### src/rtl/pipeline_controller.sv
// Stall/flush sequencer for the 5-stage RV32I pipeline.
// Define PIPE_PERF_CNT_EN to build the stall/flush performance counters.
module pipeline_controller #(
  parameter int unsigned DMEM_TIMEOUT  = 255,
  parameter int unsigned REFILL_CYCLES = 1
) (
  input  logic        clk,
  input  logic        rst,
  input  logic        load_use_hazard,
  input  logic        ex_branch_taken,
  input  logic        ex_trap,
  input  logic        imem_ready,
  input  logic        dmem_req,
  input  logic        dmem_ready,
  output logic        if_en,
  output logic        id_en,
  output logic        ex_en,
  output logic        mem_en,
  output logic        wb_en,
  output logic        flush_if,
  output logic        flush_id,
  output logic        flush_ex,
  output logic [1:0]  pc_sel,
  output logic        bus_err,
  output logic [31:0] stall_cycles,
  output logic [31:0] flush_events
);

  typedef enum logic [1:0] {
    RUN       = 2'd0,
    DMEM_WAIT = 2'd1,
    REFILL    = 2'd2
  } state_e;

  localparam logic [7:0] TMO     = 8'(DMEM_TIMEOUT);
  localparam logic [1:0] RC_LAST = 2'(REFILL_CYCLES - 1);

  state_e     state_q, state_d;
  logic [7:0] tmo_q, tmo_d;
  logic [1:0] ref_q, ref_d;
  logic [4:0] en;
  logic [2:0] fl;
  logic       redirect;
  logic       rules;
  logic       rule1_ok;
  logic       dstall;

  always_ff @(posedge clk) begin
    if (rst) begin
      state_q <= RUN;
      tmo_q   <= '0;
      ref_q   <= '0;
    end else begin
      state_q <= state_d;
      tmo_q   <= tmo_d;
      ref_q   <= ref_d;
    end
  end

  always_comb begin
    state_d  = state_q;
    tmo_d    = tmo_q;
    ref_d    = ref_q;
    en       = '0;
    fl       = '0;
    pc_sel   = 2'b00;
    bus_err  = 1'b0;
    redirect = 1'b0;
    rules    = 1'b0;
    rule1_ok = 1'b0;
    dstall   = dmem_req & ~dmem_ready;

    case (state_q)
      RUN: begin
        rules    = 1'b1;
        rule1_ok = 1'b1;
      end
      DMEM_WAIT: begin
        if (dmem_ready) begin
          rules   = 1'b1;
          state_d = RUN;
        end else if (tmo_q == TMO) begin
          bus_err  = 1'b1;
          pc_sel   = 2'b10;
          fl       = 3'b111;
          en       = '1;
          redirect = 1'b1;
          state_d  = REFILL;
          ref_d    = '0;
        end else begin
          tmo_d = tmo_q + 8'd1;
        end
      end
      REFILL: begin
        rules    = 1'b1;
        rule1_ok = 1'b1;
      end
      default: state_d = RUN;
    endcase

    if (rules) begin
      if (rule1_ok && dstall) begin
        state_d = DMEM_WAIT;
        tmo_d   = 8'd1;
      end else if (ex_trap) begin
        pc_sel   = 2'b10;
        fl       = 3'b111;
        en       = '1;
        redirect = 1'b1;
        state_d  = REFILL;
        ref_d    = '0;
      end else if (ex_branch_taken) begin
        pc_sel   = 2'b01;
        fl       = 3'b110;
        en       = '1;
        redirect = 1'b1;
        state_d  = REFILL;
        ref_d    = '0;
      end else if (state_q == REFILL) begin
        // ID keeps a bubble until enough real fetches arrive
        fl = 3'b100;
        en = {imem_ready, 4'b1111};
        if (imem_ready) begin
          if (ref_q == RC_LAST) state_d = RUN;
          else ref_d = ref_q + 2'd1;
        end
      end else if (load_use_hazard) begin
        en = 5'b00111;
        fl = 3'b001;
      end else if (!imem_ready) begin
        en = 5'b01111;
        fl = 3'b100;
      end else begin
        en = '1;
      end
    end

    if (rst) begin
      en       = '0;
      fl       = 3'b111;
      pc_sel   = 2'b00;
      bus_err  = 1'b0;
      redirect = 1'b0;
    end
  end

  assign {if_en, id_en, ex_en, mem_en, wb_en} = en;
  assign {flush_if, flush_id, flush_ex}       = fl;

`ifdef PIPE_PERF_CNT_EN
  logic [31:0] stall_q, flush_q;

  always_ff @(posedge clk) begin
    if (rst) begin
      stall_q <= '0;
      flush_q <= '0;
    end else begin
      stall_q <= stall_q + {31'd0, ~if_en};
      flush_q <= flush_q + {31'd0, redirect};
    end
  end

  assign stall_cycles = stall_q;
  assign flush_events = flush_q;
`else
  assign stall_cycles = '0;
  assign flush_events = '0;
`endif

  // a flushed register's loader must be advancing
  a_flush_hold: assert property (@(posedge clk) disable iff (rst)
    (!flush_if || id_en) && (!flush_id || ex_en) && (!flush_ex || mem_en));
  a_pc_sel: assert property (@(posedge clk) pc_sel != 2'b11);
  a_redirect: assert property (@(posedge clk) disable iff (rst)
    redirect |-> (pc_sel != 2'b00));

endmodule

### config.mk
export PLATFORM = asap7
export DESIGN_NAME = pipeline_controller
export DESIGN_NICKNAME = d
export VERILOG_FILES = /design/src/rtl/pipeline_controller.sv
export SDC_FILE = /design/constraint.sdc
export NUM_CORES = 1
export LEC_CHECK = 0
export BUFFER_PORTS_ARGS = -buffer_cell BUFx4_ASAP7_75t_R
export CORE_MARGIN = 2
export CORE_UTILIZATION = 40
export CORNER = TC
export DETAILED_ROUTE_END_ITERATION = 16
export PLACE_DENSITY = 0.75
export SYNTH_ARGS = -nofsm -noshare
export SYNTH_HDL_FRONTEND = slang
export SYNTH_SLANG_ARGS = --single-unit
### constraint.sdc
# times in ps, capacitances in fF
create_clock -name clk -period 290 [get_ports clk]
set_input_delay 29 -clock clk [delete_from_list [all_inputs] [get_ports clk]]
set_output_delay 29 -clock clk [all_outputs]
set_load 0.5 [all_outputs]
* After elaboration in Yosys (flattened, before gate mapping)
Index checks and enable logic that the tools add are counted.
Storage, ports and cells: flip-flop bits (word level) 12, input port bits 8, output and inout port bits 75, logic and storage cells 76
Cells by class: add/sub/neg operators 2, equality and inequality tests 3, muxes and demuxes 62, bitwise operators 2, reductions and logical operators 4
Operator list (number):
- $mux 5 | 11
- $mux 2 | 27
- $mux 8 | 5
- $mux 3 | 11
- $add 8x1->8 const B | 1
- $eq 8x8->1 const B | 1
- $mux 1 | 6
- $logic_not 2->1 | 2
- $pmux 2 s2 | 1
- $add 2x1->2 const B | 1
- $eq 2x1->1 const B | 1
- $eq 2x2->1 const B | 1
- $pmux 1 s2 | 1
- $reduce_or 2->1 | 1
- $and 1x1->1 | 1
- $logic_and 1x1->1 | 1
- $not 1->1 | 1

* Longest topological paths before layout
Gate-level depths: netlist of run 1.
depth in word-level cells 12, depth in mapped cells 6, gate-level depth less buffers 4

* Worst setup path after synthesis of run 1
OpenSTA, ideal clock, no wires.
kind register -> output, start point register tmo_q[6], end point output port mem_en, data arrival time 241.2 ps, data required time 261.0 ps, path slack 19.8 ps, stages on the path, launching flop included 6, path buffers 1, cell sequence DFFHQNx1 > OR4x2 > OR5x2 > NOR2x2 > OR2x2 > BUFx2
Between the ends: word-level cells in the longest chain between the ends 7
Ends and longest elaborated chain:
- from (decl) | line 39 | logic [7:0] tmo_q, tmo_d;
- from (signal assigned) | line 55 | tmo_q <= tmo_d;
- $eq 8x8->1 (*) | line 82 | end else if (tmo_q == TMO) begin
- $mux 5 (*) | line 82
- $mux 5 (*) | line 79 | if (dmem_ready) begin
- $mux 5 (*) | line 73 | case (state_q)
- $mux 5 | line 102 | if (rule1_ok && dstall) begin
- $mux 5 (*) | line 101 | if (rules) begin
- $mux 5 (*) | line 138 | if (rst) begin
- to (decl) | line 18 | output logic mem_en,
Mark *: on every way between the ends. The rest lies on a longest branch, timed or not.

* Worst setup path in the final report of run 1
start point register tmo_q[3], end point output port mem_en
The elaborated chain is that of the path after synthesis.

==> results.md, run 1 <==
- Die Height: 10.4 um
- Hold Path Sink: tmo_q[7]
- Final number of max-transition violations: 0
- Worst r2r dst: ref_q[1]
- Clock sinks: 12
- Combined global-route utilization of all metal layers: 4.25%
- Worst endpoint required time: 261 ps
- Run status: finished, violations left
- Cell-internal power: 75.5 uW
- Root Driver: BUFx2_ASAP7_75t_R
- Worst-skew pair later-pin latency: 40 ps
- Number of endpoints failing setup at the final stage: 7
- Worst slack after detailed placement: 20.8 ps
- Number of stages on the worst hold path: 2
- Startpoint of the most critical hold path: rst
- Number of buffers created by CTS: 3
- CP max FO: 5
- Part of the Yosys area used for sequential elements: 21.1%
- Synth warnings: 1
- Switching fraction of total power: 28.7%
- Area of the core region: 39.6 um2
- Count of routing violations after the opening detailed-route iteration: 1
- Leakage power: 16.9 nW
- Vias in the first global route: 1152
- R2r worst-path depth: 6
- Net total in the final layout: 206
- Post-synth top area share: 30.3%
- IO buf count: 18
- Crit path time final: 304 ps
- Worst Path Class, Setup: flip-flop to output port
- DR vias: 1184
- Boundary pin count: 83
- Share of post-route cells with drive strength above 1: 36.7%
- Post-route DRC violation count: 0
- Synth-to-Final Area Change: 17.0%
- Largest net degree at the start of global routing: 11
- Number of cells after detailed placement: 228
- CTS tree: built
- Site row count: 23
- Detailed-placement wirelength estimate: 341 um
- Global-route wire length before repair: 593 um
- Switching power total: 30.4 uW
- Count of TritonRoute iterations in the first routing pass: 2
- Clock H-tree levels: 1
- Clock Tree Buf Depth: 2
- Clock transition at the register clock pins on the worst setup and hold paths after CTS: 21 ps
- Smallest setup slack after layout: -14.2 ps
- Routed wire length: 390 um
- Hold Path Class: input port to flip-flop
- Cell type with the largest total area after synthesis: BUFx2_ASAP7_75t_R
- Routed length per placed instance: 1.61 um
- Quantity of hold-fixing buffers added after cts: 0
- Headroom to the max-slew limit: 84.3%
- Final critical-path share of the clock period: 105%
- Total power: 106 uW
- Highest achievable clock rate: 3290 MHz
- Post-route insts no fill: 242
- Power share of the sequential group: 48.1%
- Element type at the critical path end: output port
- Hold Fails Final Rpt: 0
- Startpoint class of the critical path: flip-flop
- Flop-to-flop setup slack: 16 ps
- Peak ir drop on the vdd network: 0.00122 V
- Initial Utilization: 42.0%
- Average size of a mapped cell: 0.102 um2
- Power density over the cells: 5450 nW/um2
- Max-cap check violation count: 0
- Vias per Instance: 4.89
- Clock group share of total power: 24.2%
- Comb pwr share: 27.7%
- Unrepaired setup endpoints after global routing: true
- Top cells by area, synth: BUFx2_ASAP7_75t_R (30%), DFFHQNx1_ASAP7_75t_R (21%), OA211x2_ASAP7_75t_R (4.9%), OA21x2_ASAP7_75t_R (4.3%), AO211x2_ASAP7_75t_R (4.2%)
- Actual transition at the worst max-transition pin: 50.3 ps
- Post-synthesis instance area: 16.6 um2
- Horizontal die dimension: 10.4 um
- Number of different library cells in the post-synthesis netlist: 23
- Clock tree skew after final layout: 2.42 ps
- Startpoint of the most critical register-to-register path: tmo_q[3]
- Number of cells produced by synthesis: 163
- Violations in the final reports: setup timing
- Count of antenna diodes in the layout: 0
- Final antenna-violating net count: 0
- FF+latch count, synth: 12
- Setup total negative slack: -57.5 ps
- Placer's final routability congestion estimate: 0.492
- Beginning of the critical path: tmo_q[3]
- Overall die area: 109 um2
- Data arrival time at the worst-slack endpoint: 275 ps
- Residual overflow from global routing: 0
[flip-flops by register name, indices dropped and copies added, names as in the netlist]
name     flops
ref_q        2
state_q      2
tmo_q        8
[metrics by stage]
stage	utilization [%]	instance area, um2	hold WS, ps
2_1_floorplan	-	19.4	52.4
3_3_place_gp	45.8	18.1	58.0
3_5_place_dp	45.8	18.1	57.9
4_1_cts	48.5	19.2	11.8
5_1_grt	49.1	19.4	12.7
6_report	49.1	19.4	12.5
[worst max-delay path by stage]
stage	slack, ps	to
2_1_floorplan	20	mem_en
3_3_place_gp	23	mem_en
3_5_place_dp	21	mem_en
4_1_cts	-15	mem_en
5_1_grt	-24	ex_en
6_report	-14	mem_en
[power by group through the flow]
stage	registers [mW]	logic [mW]	clock network [mW]
after global placement	0.0531	0.0270	0
after CTS	0.0510	0.0282	0.0259
after floorplan	0.0526	0.0324	0
final	0.0510	0.0294	0.0256
after global routing	0.0510	0.0321	0.0276
after detailed placement	0.0531	0.0272	0
[what timing repair did]
item / 4_1_cts / 5_1_grt
setup endpoints to repair: 10 / 10
resized for setup: 5 / 3
pin swaps: 5 / 2
setup buffers: 9 / 2
[cells by family after synthesis]
kind of cell / share of synthesized area (%)
compound gates: 21.6
xor+xnor: 2.90
buf+inv: 33.7
flops: 21.1
other cells: 0.263
simple gates: 20.5
[synthesized netlist by cell type, drive strengths merged]
cell type / number
DFFHQN: 12
AND2: 3
OA21: 7
BUF: 69
AO21: 7
OA211: 7
TIELO: 1
INV: 13
XOR2: 3
OA31: 1
NAND2: 3
AOI211: 1
OR2: 5
OR5: 3
AND3: 7
NOR2: 7
AO211: 3
OR4: 5
OR3: 3
OAI21: 3
[cell usage in the layout (no fill, tap or decap), types with 2 or more instances in the layout]
cell type             count
AO211x2_ASAP7_75t_R       3
INVx1_ASAP7_75t_R        13
TIELOx1_ASAP7_75t_R      64
BUFx3_ASAP7_75t_R        18
AO21x1_ASAP7_75t_R        7
OAI21x1_ASAP7_75t_R       3
AND2x2_ASAP7_75t_R        3
OR3x1_ASAP7_75t_R         3
BUFx2_ASAP7_75t_R         3
OR2x2_ASAP7_75t_R         5
OR4x1_ASAP7_75t_R         4
OA211x2_ASAP7_75t_R       7
BUFx4_ASAP7_75t_R        12
XOR2x2_ASAP7_75t_R        3
OR5x1_ASAP7_75t_R         2
OA21x2_ASAP7_75t_R        7
AND3x1_ASAP7_75t_R        7
DFFHQNx1_ASAP7_75t_R     11
NOR2x1_ASAP7_75t_R        6
BUFx4f_ASAP7_75t_R        5
NAND2x1_ASAP7_75t_R       3
[routing by layer]
layer	wire length [um]	up-vias	global-route usage [%]
M1	-	478	-
M5	43	0	2.77
M6	0	0	0
M7	0	-	0
M2	141	556	8.39
M4	41	51	2.55
M3	163	99	7.34
[critical path, cell delays in order (launching register included)]
cell and delay, ps:
DFFHQNx1_ASAP7_75t_R 56, OR4x1_ASAP7_75t_R 48, OR5x2_ASAP7_75t_R 65, NOR2x2_ASAP7_75t_R 18
OR2x2_ASAP7_75t_R 24, BUFx4_ASAP7_75t_R 23
[final cells by class]
class / instances / area, um2
Clock buffer: 3 / 0.219
Fill cell: 245 / 20.1
Inverter: 13 / 0.569
Multi-Input combinational cell: 68 / 7.46
Sequential cell: 12 / 3.51
Tap cell: 46 / 1.34
Tie cell: 64 / 2.80
Timing Repair Buffer: 36 / 3.53
Power figures use the tool's default switching activity.
==> run 2: changes to the inputs <==
MAX_ROUTING_LAYER = M5   (was not set)
==> results.md, run 2 (synthesized netlist as in run 1, its figures left out) <==
- Root Driver: BUFx2_ASAP7_75t_R (unchanged)
- Area of the core region: 39.6 um2 (unchanged)
- Number of flip-flops in the largest register: 8 (unchanged)
- Die Height: 10.4 um (unchanged)
- CTS tree: built (unchanged)
- Unrepaired setup endpoints after global routing: true (unchanged)
- Data arrival time at the worst-slack endpoint: 274 ps (was 275 ps)
- Critical path's largest stage delay: 65 ps (about the same)
- Worst-skew pair later-pin latency: 40 ps (about the same)
- Detailed-placement wirelength estimate: 340 um (was 341 um)
- Final antenna-violating net count: 0 (unchanged)
- Hold Fails Final Rpt: 0 (unchanged)
- Family with the most delay on the worst path: simple AND/OR/NAND/NOR gates (unchanged)
- Hold Path Sink: tmo_q[7] (unchanged)
- Top reg by flops: tmo_q (unchanged)
- Flop-to-flop setup slack: 16 ps (about the same)
- Total power: 107 uW (was 106 uW)
- Site row count: 23 (unchanged)
- Worst path cell trace: OR4x1 > OR5x2 > NOR2x2 > OR2x2 > BUFx4f (was OR4x1 > OR5x2 > NOR2x2 > OR2x2 > BUFx4)
- Highest achievable clock rate: 3300 MHz (was 3290 MHz)
- Routed wire length: 394 um (was 390 um)
- Net total in the final layout: 209 (was 206)
- Number of buffers created by CTS: 3 (unchanged)
- Startpoint class of the critical path: flip-flop (unchanged)
- Hold Path Class: input port to flip-flop (unchanged)
- Crit path time final: 303 ps (was 304 ps)
- Count of antenna diodes in the layout: 0 (unchanged)
- M4 layer wire length in the routed design: 56 um (was 41 um)
- Vias in the first global route: 1185 (was 1152)
- Regs by FF count: tmo_q: 8 flops, ref_q: 2 flops, state_q: 2 flops (unchanged)
- Critical path buffer and inverter count: 1 (unchanged)
- Final critical-path share of the clock period: 105% (about the same)
- Share of post-route cells with drive strength above 1: 38.2% (was 36.7%)
- Boundary pin count: 83 (unchanged)
- Leakage power: 17.6 nW (was 16.9 nW)
- Max-cap check violation count: 0 (unchanged)
- Headroom to the max-slew limit: 86.1% (was 84.3%)
- Final number of max-transition violations: 0 (unchanged)
- Number of cells after detailed placement: 228 (unchanged)
- Count of routing violations after the opening detailed-route iteration: 22 (was 1)
- Clock transition at the register clock pins on the worst setup and hold paths after CTS: 22 ps (was 21 ps)
- DR vias: 1183 (was 1184)
- Overall die area: 109 um2 (unchanged)
- Run status: finished, violations left (unchanged)
- Global routing M4 resource utilization: 3.68% (was 2.55%)
- Number of stages on the worst hold path: 2 (unchanged)
- Worst endpoint required time: 261 ps (about the same)
- Count of TritonRoute iterations in the first routing pass: 2 (unchanged)
- Global Route M2 Usage: 7.11% (was 8.39%)
- Startpoint of the most critical hold path: rst (unchanged)
- Most frequent cells in the layout: TIELOx1_ASAP7_75t_R (64), BUFx3_ASAP7_75t_R (20), INVx1_ASAP7_75t_R (12) (was TIELOx1_ASAP7_75t_R (64), BUFx3_ASAP7_75t_R (18), INVx1_ASAP7_75t_R (13))
- Vias per Instance: 4.83 (was 4.89)
- Global-route wire length before repair: 576 um (was 593 um)
- IO buf count: 18 (unchanged)
- Most frequent standard cell in the layout excluding fill and tap cells: TIELOx1_ASAP7_75t_R (unchanged)
- Element type at the critical path end: output port (unchanged)
- Initial Utilization: 42.0% (unchanged)
- Largest net degree at the start of global routing: 11 (unchanged)
- Routed length per placed instance: 1.61 um (about the same)
- Placer's final routability congestion estimate: 0.545 (was 0.492)
- R2r worst-path depth: 6 (unchanged)
- Post-route insts no fill: 245 (was 242)
- Global route hottest layer: M2 (unchanged)
- M3 track utilization from global routing: 6.67% (was 7.34%)
- Peak ir drop on the vdd network: 0.00168 V (was 0.00122 V)
- Combined global-route utilization of all metal layers: 5.42% (was 4.25%)
- Worst r2r dst: ref_q[0] (was ref_q[1])
- M2 wire length: 126 um (was 141 um)
- CP max FO: 5 (unchanged)
- Violations in the final reports: setup timing (unchanged)
- Number of endpoints failing setup at the final stage: 7 (unchanged)
- Total length of routed M3 wires: 151 um (was 163 um)
- Clock sinks: 12 (unchanged)
- Post-route DRC violation count: 0 (unchanged)
- Clock tree skew after final layout: 2.53 ps (was 2.42 ps)
- Quantity of hold-fixing buffers added after cts: 0 (unchanged)
- Worst Path Class, Setup: flip-flop to output port (unchanged)
- Power density over the cells: 5430 nW/um2 (was 5450 nW/um2)
- Actual transition at the worst max-transition pin: 44.5 ps (was 50.3 ps)
- Startpoint of the most critical register-to-register path: tmo_q[3] (unchanged)
- Master of the slowest instance on the critical path: OR5x2_ASAP7_75t_R (unchanged)
- Horizontal die dimension: 10.4 um (unchanged)
- Fillers: 241 (was 245)
- Residual overflow from global routing: 0 (unchanged)
- Smallest setup slack after layout: -13.2 ps (was -14.2 ps)
- Synth-to-Final Area Change: 19.1% (was 17.0%)
- Clock H-tree levels: 1 (unchanged)
- Clock Tree Buf Depth: 2 (unchanged)
## run 2: power breakdown
part | total (mW) | leakage [nW] | internal, mW | switching [mW]
clock | 0.0260 | 0.205 | 0.0107 | 0.0153
sequential | 0.0510 | 2.70 | 0.0500 | 0.000941
combinational | 0.0304 | 14.7 | 0.0154 | 0.0150
## run 2: layer usage
metal / up-vias / part of all wire [%]
M3: 99 / 38
M2: 552 / 32
M6: 0 / 0
M4: 48 / 14
M7: - / 0
M5: 0 / 15
M1: 484 / -
## run 2: repair_timing
action	CTS	global route
resized for setup	8	3
setup buffers	10	4
endpoints found under the setup margin	10	10
gates cloned	0	0
pin swaps	8	6
## run 2: area by class of cell
type / instances / area, um2 / area share [%]
Clock buffer: 3 / 0.219 / 1.11
Inverter: 13 / 0.583 / 2.95
Multi-Input combinational cell: 68 / 7.46 / 37.7
Sequential cell: 12 / 3.51 / 17.8
Tap cell: 46 / 1.34 / 6.78
Tie cell: 64 / 2.80 / 14.1
Timing Repair Buffer: 39 / 3.86 / 19.5
## run 2: worst max-delay path by stage
stage               startpoint  endpoint  slack (ps)  cells past startpoint
floorplan             tmo_q[6]    mem_en          20                      5
global placement      tmo_q[5]     ex_en          23                      5
detailed placement    tmo_q[5]    mem_en          21                      5
CTS                   tmo_q[0]    mem_en         -13                      5
global route          tmo_q[3]    mem_en         -21                      5
finish                tmo_q[3]    mem_en         -13                      5
## run 2: through the flow
step	hold WS, ps	util [%]	setup slack [ps]	setup TNS (ps)	area (um2)
2_1_floorplan	52.4	-	19.8	0	19.4
3_3_place_gp	58.0	45.8	22.7	0	18.1
3_5_place_dp	58.0	45.8	21.1	0	18.1
4_1_cts	10.9	49.0	-13.1	-53.5	19.4
5_1_grt	12.2	50.0	-20.9	-111	19.8
6_report	11.5	50.0	-13.2	-53.5	19.8
==> run 3: changes to the inputs <==
--- a/config.mk
+++ b/config.mk
@@ -7,9 +7,9 @@
 export LEC_CHECK = 0
 export BUFFER_PORTS_ARGS = -buffer_cell BUFx4_ASAP7_75t_R
+export CAP_MARGIN = 5
 export CORE_MARGIN = 2
 export CORE_UTILIZATION = 40
 export CORNER = TC
 export DETAILED_ROUTE_END_ITERATION = 16
-export MAX_ROUTING_LAYER = M5
 export PLACE_DENSITY = 0.75
 export SYNTH_ARGS = -nofsm -noshare
==> constraint.sdc (replaced) <==
# times in ps, capacitances in fF
create_clock -name clk -period 290 [get_ports clk]
set_input_delay 58 -clock clk [delete_from_list [all_inputs] [get_ports clk]]
set_output_delay 58 -clock clk [all_outputs]
set_load 0.5 [all_outputs]
==> results.md, run 3 (synthesized netlist as in run 1, its figures left out) <==
- Clock tree skew after final layout: 2.64 ps (was 2.53 ps)
- Residual overflow from global routing: 0 (unchanged)
- Global route hottest layer: M2 (unchanged)
- Post-route insts no fill: 249 (was 245)
- Count of TritonRoute iterations in the first routing pass: 2 (unchanged)
- Initial Utilization: 42.0% (unchanged)
- Worst endpoint required time: 232 ps (was 261 ps)
- Top reg by flops: tmo_q (unchanged)
- Leakage power: 18.1 nW (was 17.6 nW)
- Net total in the final layout: 213 (was 209)
- Vias in the first global route: 1140 (was 1185)
- IO buf count: 18 (unchanged)
- Largest net degree at the start of global routing: 9 (was 11)
- DR vias: 1216 (was 1183)
- Violations in the final reports: setup timing (unchanged)
- Post-route DRC violation count: 0 (unchanged)
- Clock transition at the register clock pins on the worst setup and hold paths after CTS: 21 ps (was 22 ps)
- Worst-skew pair later-pin latency: 39 ps (was 40 ps)
- Startpoint of the most critical hold path: rst (unchanged)
- Die Height: 10.4 um (unchanged)
- Placer's final routability congestion estimate: 0.504 (was 0.545)
- Flop-to-flop setup slack: 19 ps (was 16 ps)
- Count of antenna diodes in the layout: 0 (unchanged)
- Share of post-route cells with drive strength above 1: 38.9% (was 38.2%)
- Site row count: 23 (unchanged)
- Boundary pin count: 83 (unchanged)
- Count of routing violations after the opening detailed-route iteration: 15 (was 22)
- Final number of max-transition violations: 0 (unchanged)
- Max-cap check violation count: 0 (unchanged)
- Worst Path Class, Setup: flip-flop to output port (unchanged)
- Startpoint of the most critical register-to-register path: tmo_q[3] (unchanged)
- Number of flip-flops in the largest register: 8 (unchanged)
- Total power: 108 uW (was 107 uW)
- Hold Path Sink: tmo_q[7] (unchanged)
- Synth-to-Final Area Change: 21.1% (was 19.1%)
- Setup total negative slack: -291 ps (was -53.5 ps)
- Detailed-placement wirelength estimate: 347 um (was 340 um)
- Final antenna-violating net count: 0 (unchanged)
- CTS tree: built (unchanged)
- Clock Tree Buf Depth: 2 (unchanged)
- Routed length per placed instance: 1.56 um (was 1.61 um)
- Actual transition at the worst max-transition pin: 46.7 ps (was 44.5 ps)
- Unrepaired setup endpoints after global routing: true (unchanged)
- Worst slack after detailed placement: 4.79 ps (was 21.1 ps)
- Hold Fails Final Rpt: 0 (unchanged)
- Area of the core region: 39.6 um2 (unchanged)
- Root Driver: BUFx2_ASAP7_75t_R (unchanged)
- Number of endpoints failing setup at the final stage: 10 (was 7)
- Global Route M2 Usage: 8.12% (was 7.11%)
- Peak ir drop on the vdd network: 0.00130 V (was 0.00168 V)
- R2r worst-path depth: 6 (unchanged)
- Run status: finished, violations left (unchanged)
- Power density over the cells: 5350 nW/um2 (was 5430 nW/um2)
- Global-route wire length before repair: 579 um (was 576 um)
- Final critical-path share of the clock period: 113% (was 105%)
- M3 track utilization from global routing: 7.57% (was 6.67%)
- Global routing M4 resource utilization: 2.22% (was 3.68%)
- Hold Path Class: input port to flip-flop (unchanged)
- Clock sinks: 12 (unchanged)
- Headroom to the max-slew limit: 85.4% (was 86.1%)
- Number of buffers created by CTS: 3 (unchanged)
- Routed wire length: 388 um (was 394 um)
- Fillers: 243 (was 241)
- Most frequent cells in the layout: TIELOx1_ASAP7_75t_R (64), BUFx3_ASAP7_75t_R (24), INVx1_ASAP7_75t_R (13) (was TIELOx1_ASAP7_75t_R (64), BUFx3_ASAP7_75t_R (20), INVx1_ASAP7_75t_R (12))
- Clock H-tree levels: 1 (unchanged)
- Most frequent standard cell in the layout excluding fill and tap cells: TIELOx1_ASAP7_75t_R (unchanged)
- Combined global-route utilization of all metal layers: 4.07% (was 5.42%)
- Vias per Instance: 4.88 (was 4.83)
- Number of cells after detailed placement: 234 (was 228)
- Startpoint class of the critical path: flip-flop (unchanged)
- Regs by FF count: tmo_q: 8 flops, ref_q: 2 flops, state_q: 2 flops (unchanged)
- Number of stages on the worst hold path: 2 (unchanged)
- Element type at the critical path end: output port (unchanged)
- Crit path time final: 329 ps (was 303 ps)
- Highest achievable clock rate: 3040 MHz (was 3300 MHz)
- Data arrival time at the worst-slack endpoint: 271 ps (was 274 ps)
- Horizontal die dimension: 10.4 um (unchanged)
- Overall die area: 109 um2 (unchanged)
- Smallest setup slack after layout: -38.9 ps (was -13.2 ps)
- Worst r2r dst: ref_q[1] (was ref_q[0])
- Final hold slack: 43.2 ps (was 11.5 ps)
- CP max FO: 5 (unchanged)
## run 3: worst max-delay path by stage
stage	startpoint	to	slack, ps	depth (start not counted)
after floorplan	tmo_q[2]	mem_en	-3	5
after global placement	tmo_q[3]	mem_en	8	5
after detailed placement	tmo_q[1]	ex_en	5	5
after CTS	tmo_q[0]	ex_en	-41	5
after global routing	tmo_q[3]	ex_en	-48	5
final	tmo_q[3]	wb_en	-39	5
## run 3: cell type report
| cell class | count | area [um2] | area share [%] |
|---|---|---|---|
| Multi-Input combinational cell | 68 | 7.52 | 37.4 |
| Timing Repair Buffer | 43 | 4.14 | 20.6 |
| Sequential cell | 12 | 3.51 | 17.5 |
| Tie cell | 64 | 2.80 | 13.9 |
| Tap cell | 46 | 1.34 | 6.67 |
| Inverter | 13 | 0.569 | 2.83 |
| Clock buffer | 3 | 0.219 | 1.09 |
## run 3: stage by stage
stage	instance area, um2	utilization, %
floorplan	19.4	-
global placement	18.6	47.1
detailed placement	18.6	47.1
CTS	19.7	49.7
global route	20.1	50.8
finish	20.1	50.8
## run 3: power by group
part / switching, mW / leakage (nW) / total, mW / internal [mW]
Combinational: 0.0151 / 15.2 / 0.0317 / 0.0166
Sequential: 0.000836 / 2.70 / 0.0509 / 0.0501
Clock: 0.0143 / 0.205 / 0.0249 / 0.0107
## run 3: critical path, cell delays in order, from the launching register on
cell and delay (ps):
DFFHQNx1_ASAP7_75t_R 55, OR4x1_ASAP7_75t_R 47, OR5x2_ASAP7_75t_R 64, NOR2x2_ASAP7_75t_R 18, OR2x2_ASAP7_75t_R 24, BUFx4_ASAP7_75t_R 23
## run 3: what timing repair did
item	CTS	global route
pin swaps	6	4
hold buffers	0	0
gates resized for setup	8	2
setup buffers	8	4
endpoints found under the setup margin	11	11
## run 3: per-layer routing
layer	wire length (um)	part of all wire, %	vias up
M1	-	-	492
M2	144	37	575
M3	165	43	100
M4	41	11	49
M5	36	9.3	0
M6	0	0	0
M7	0	0	-
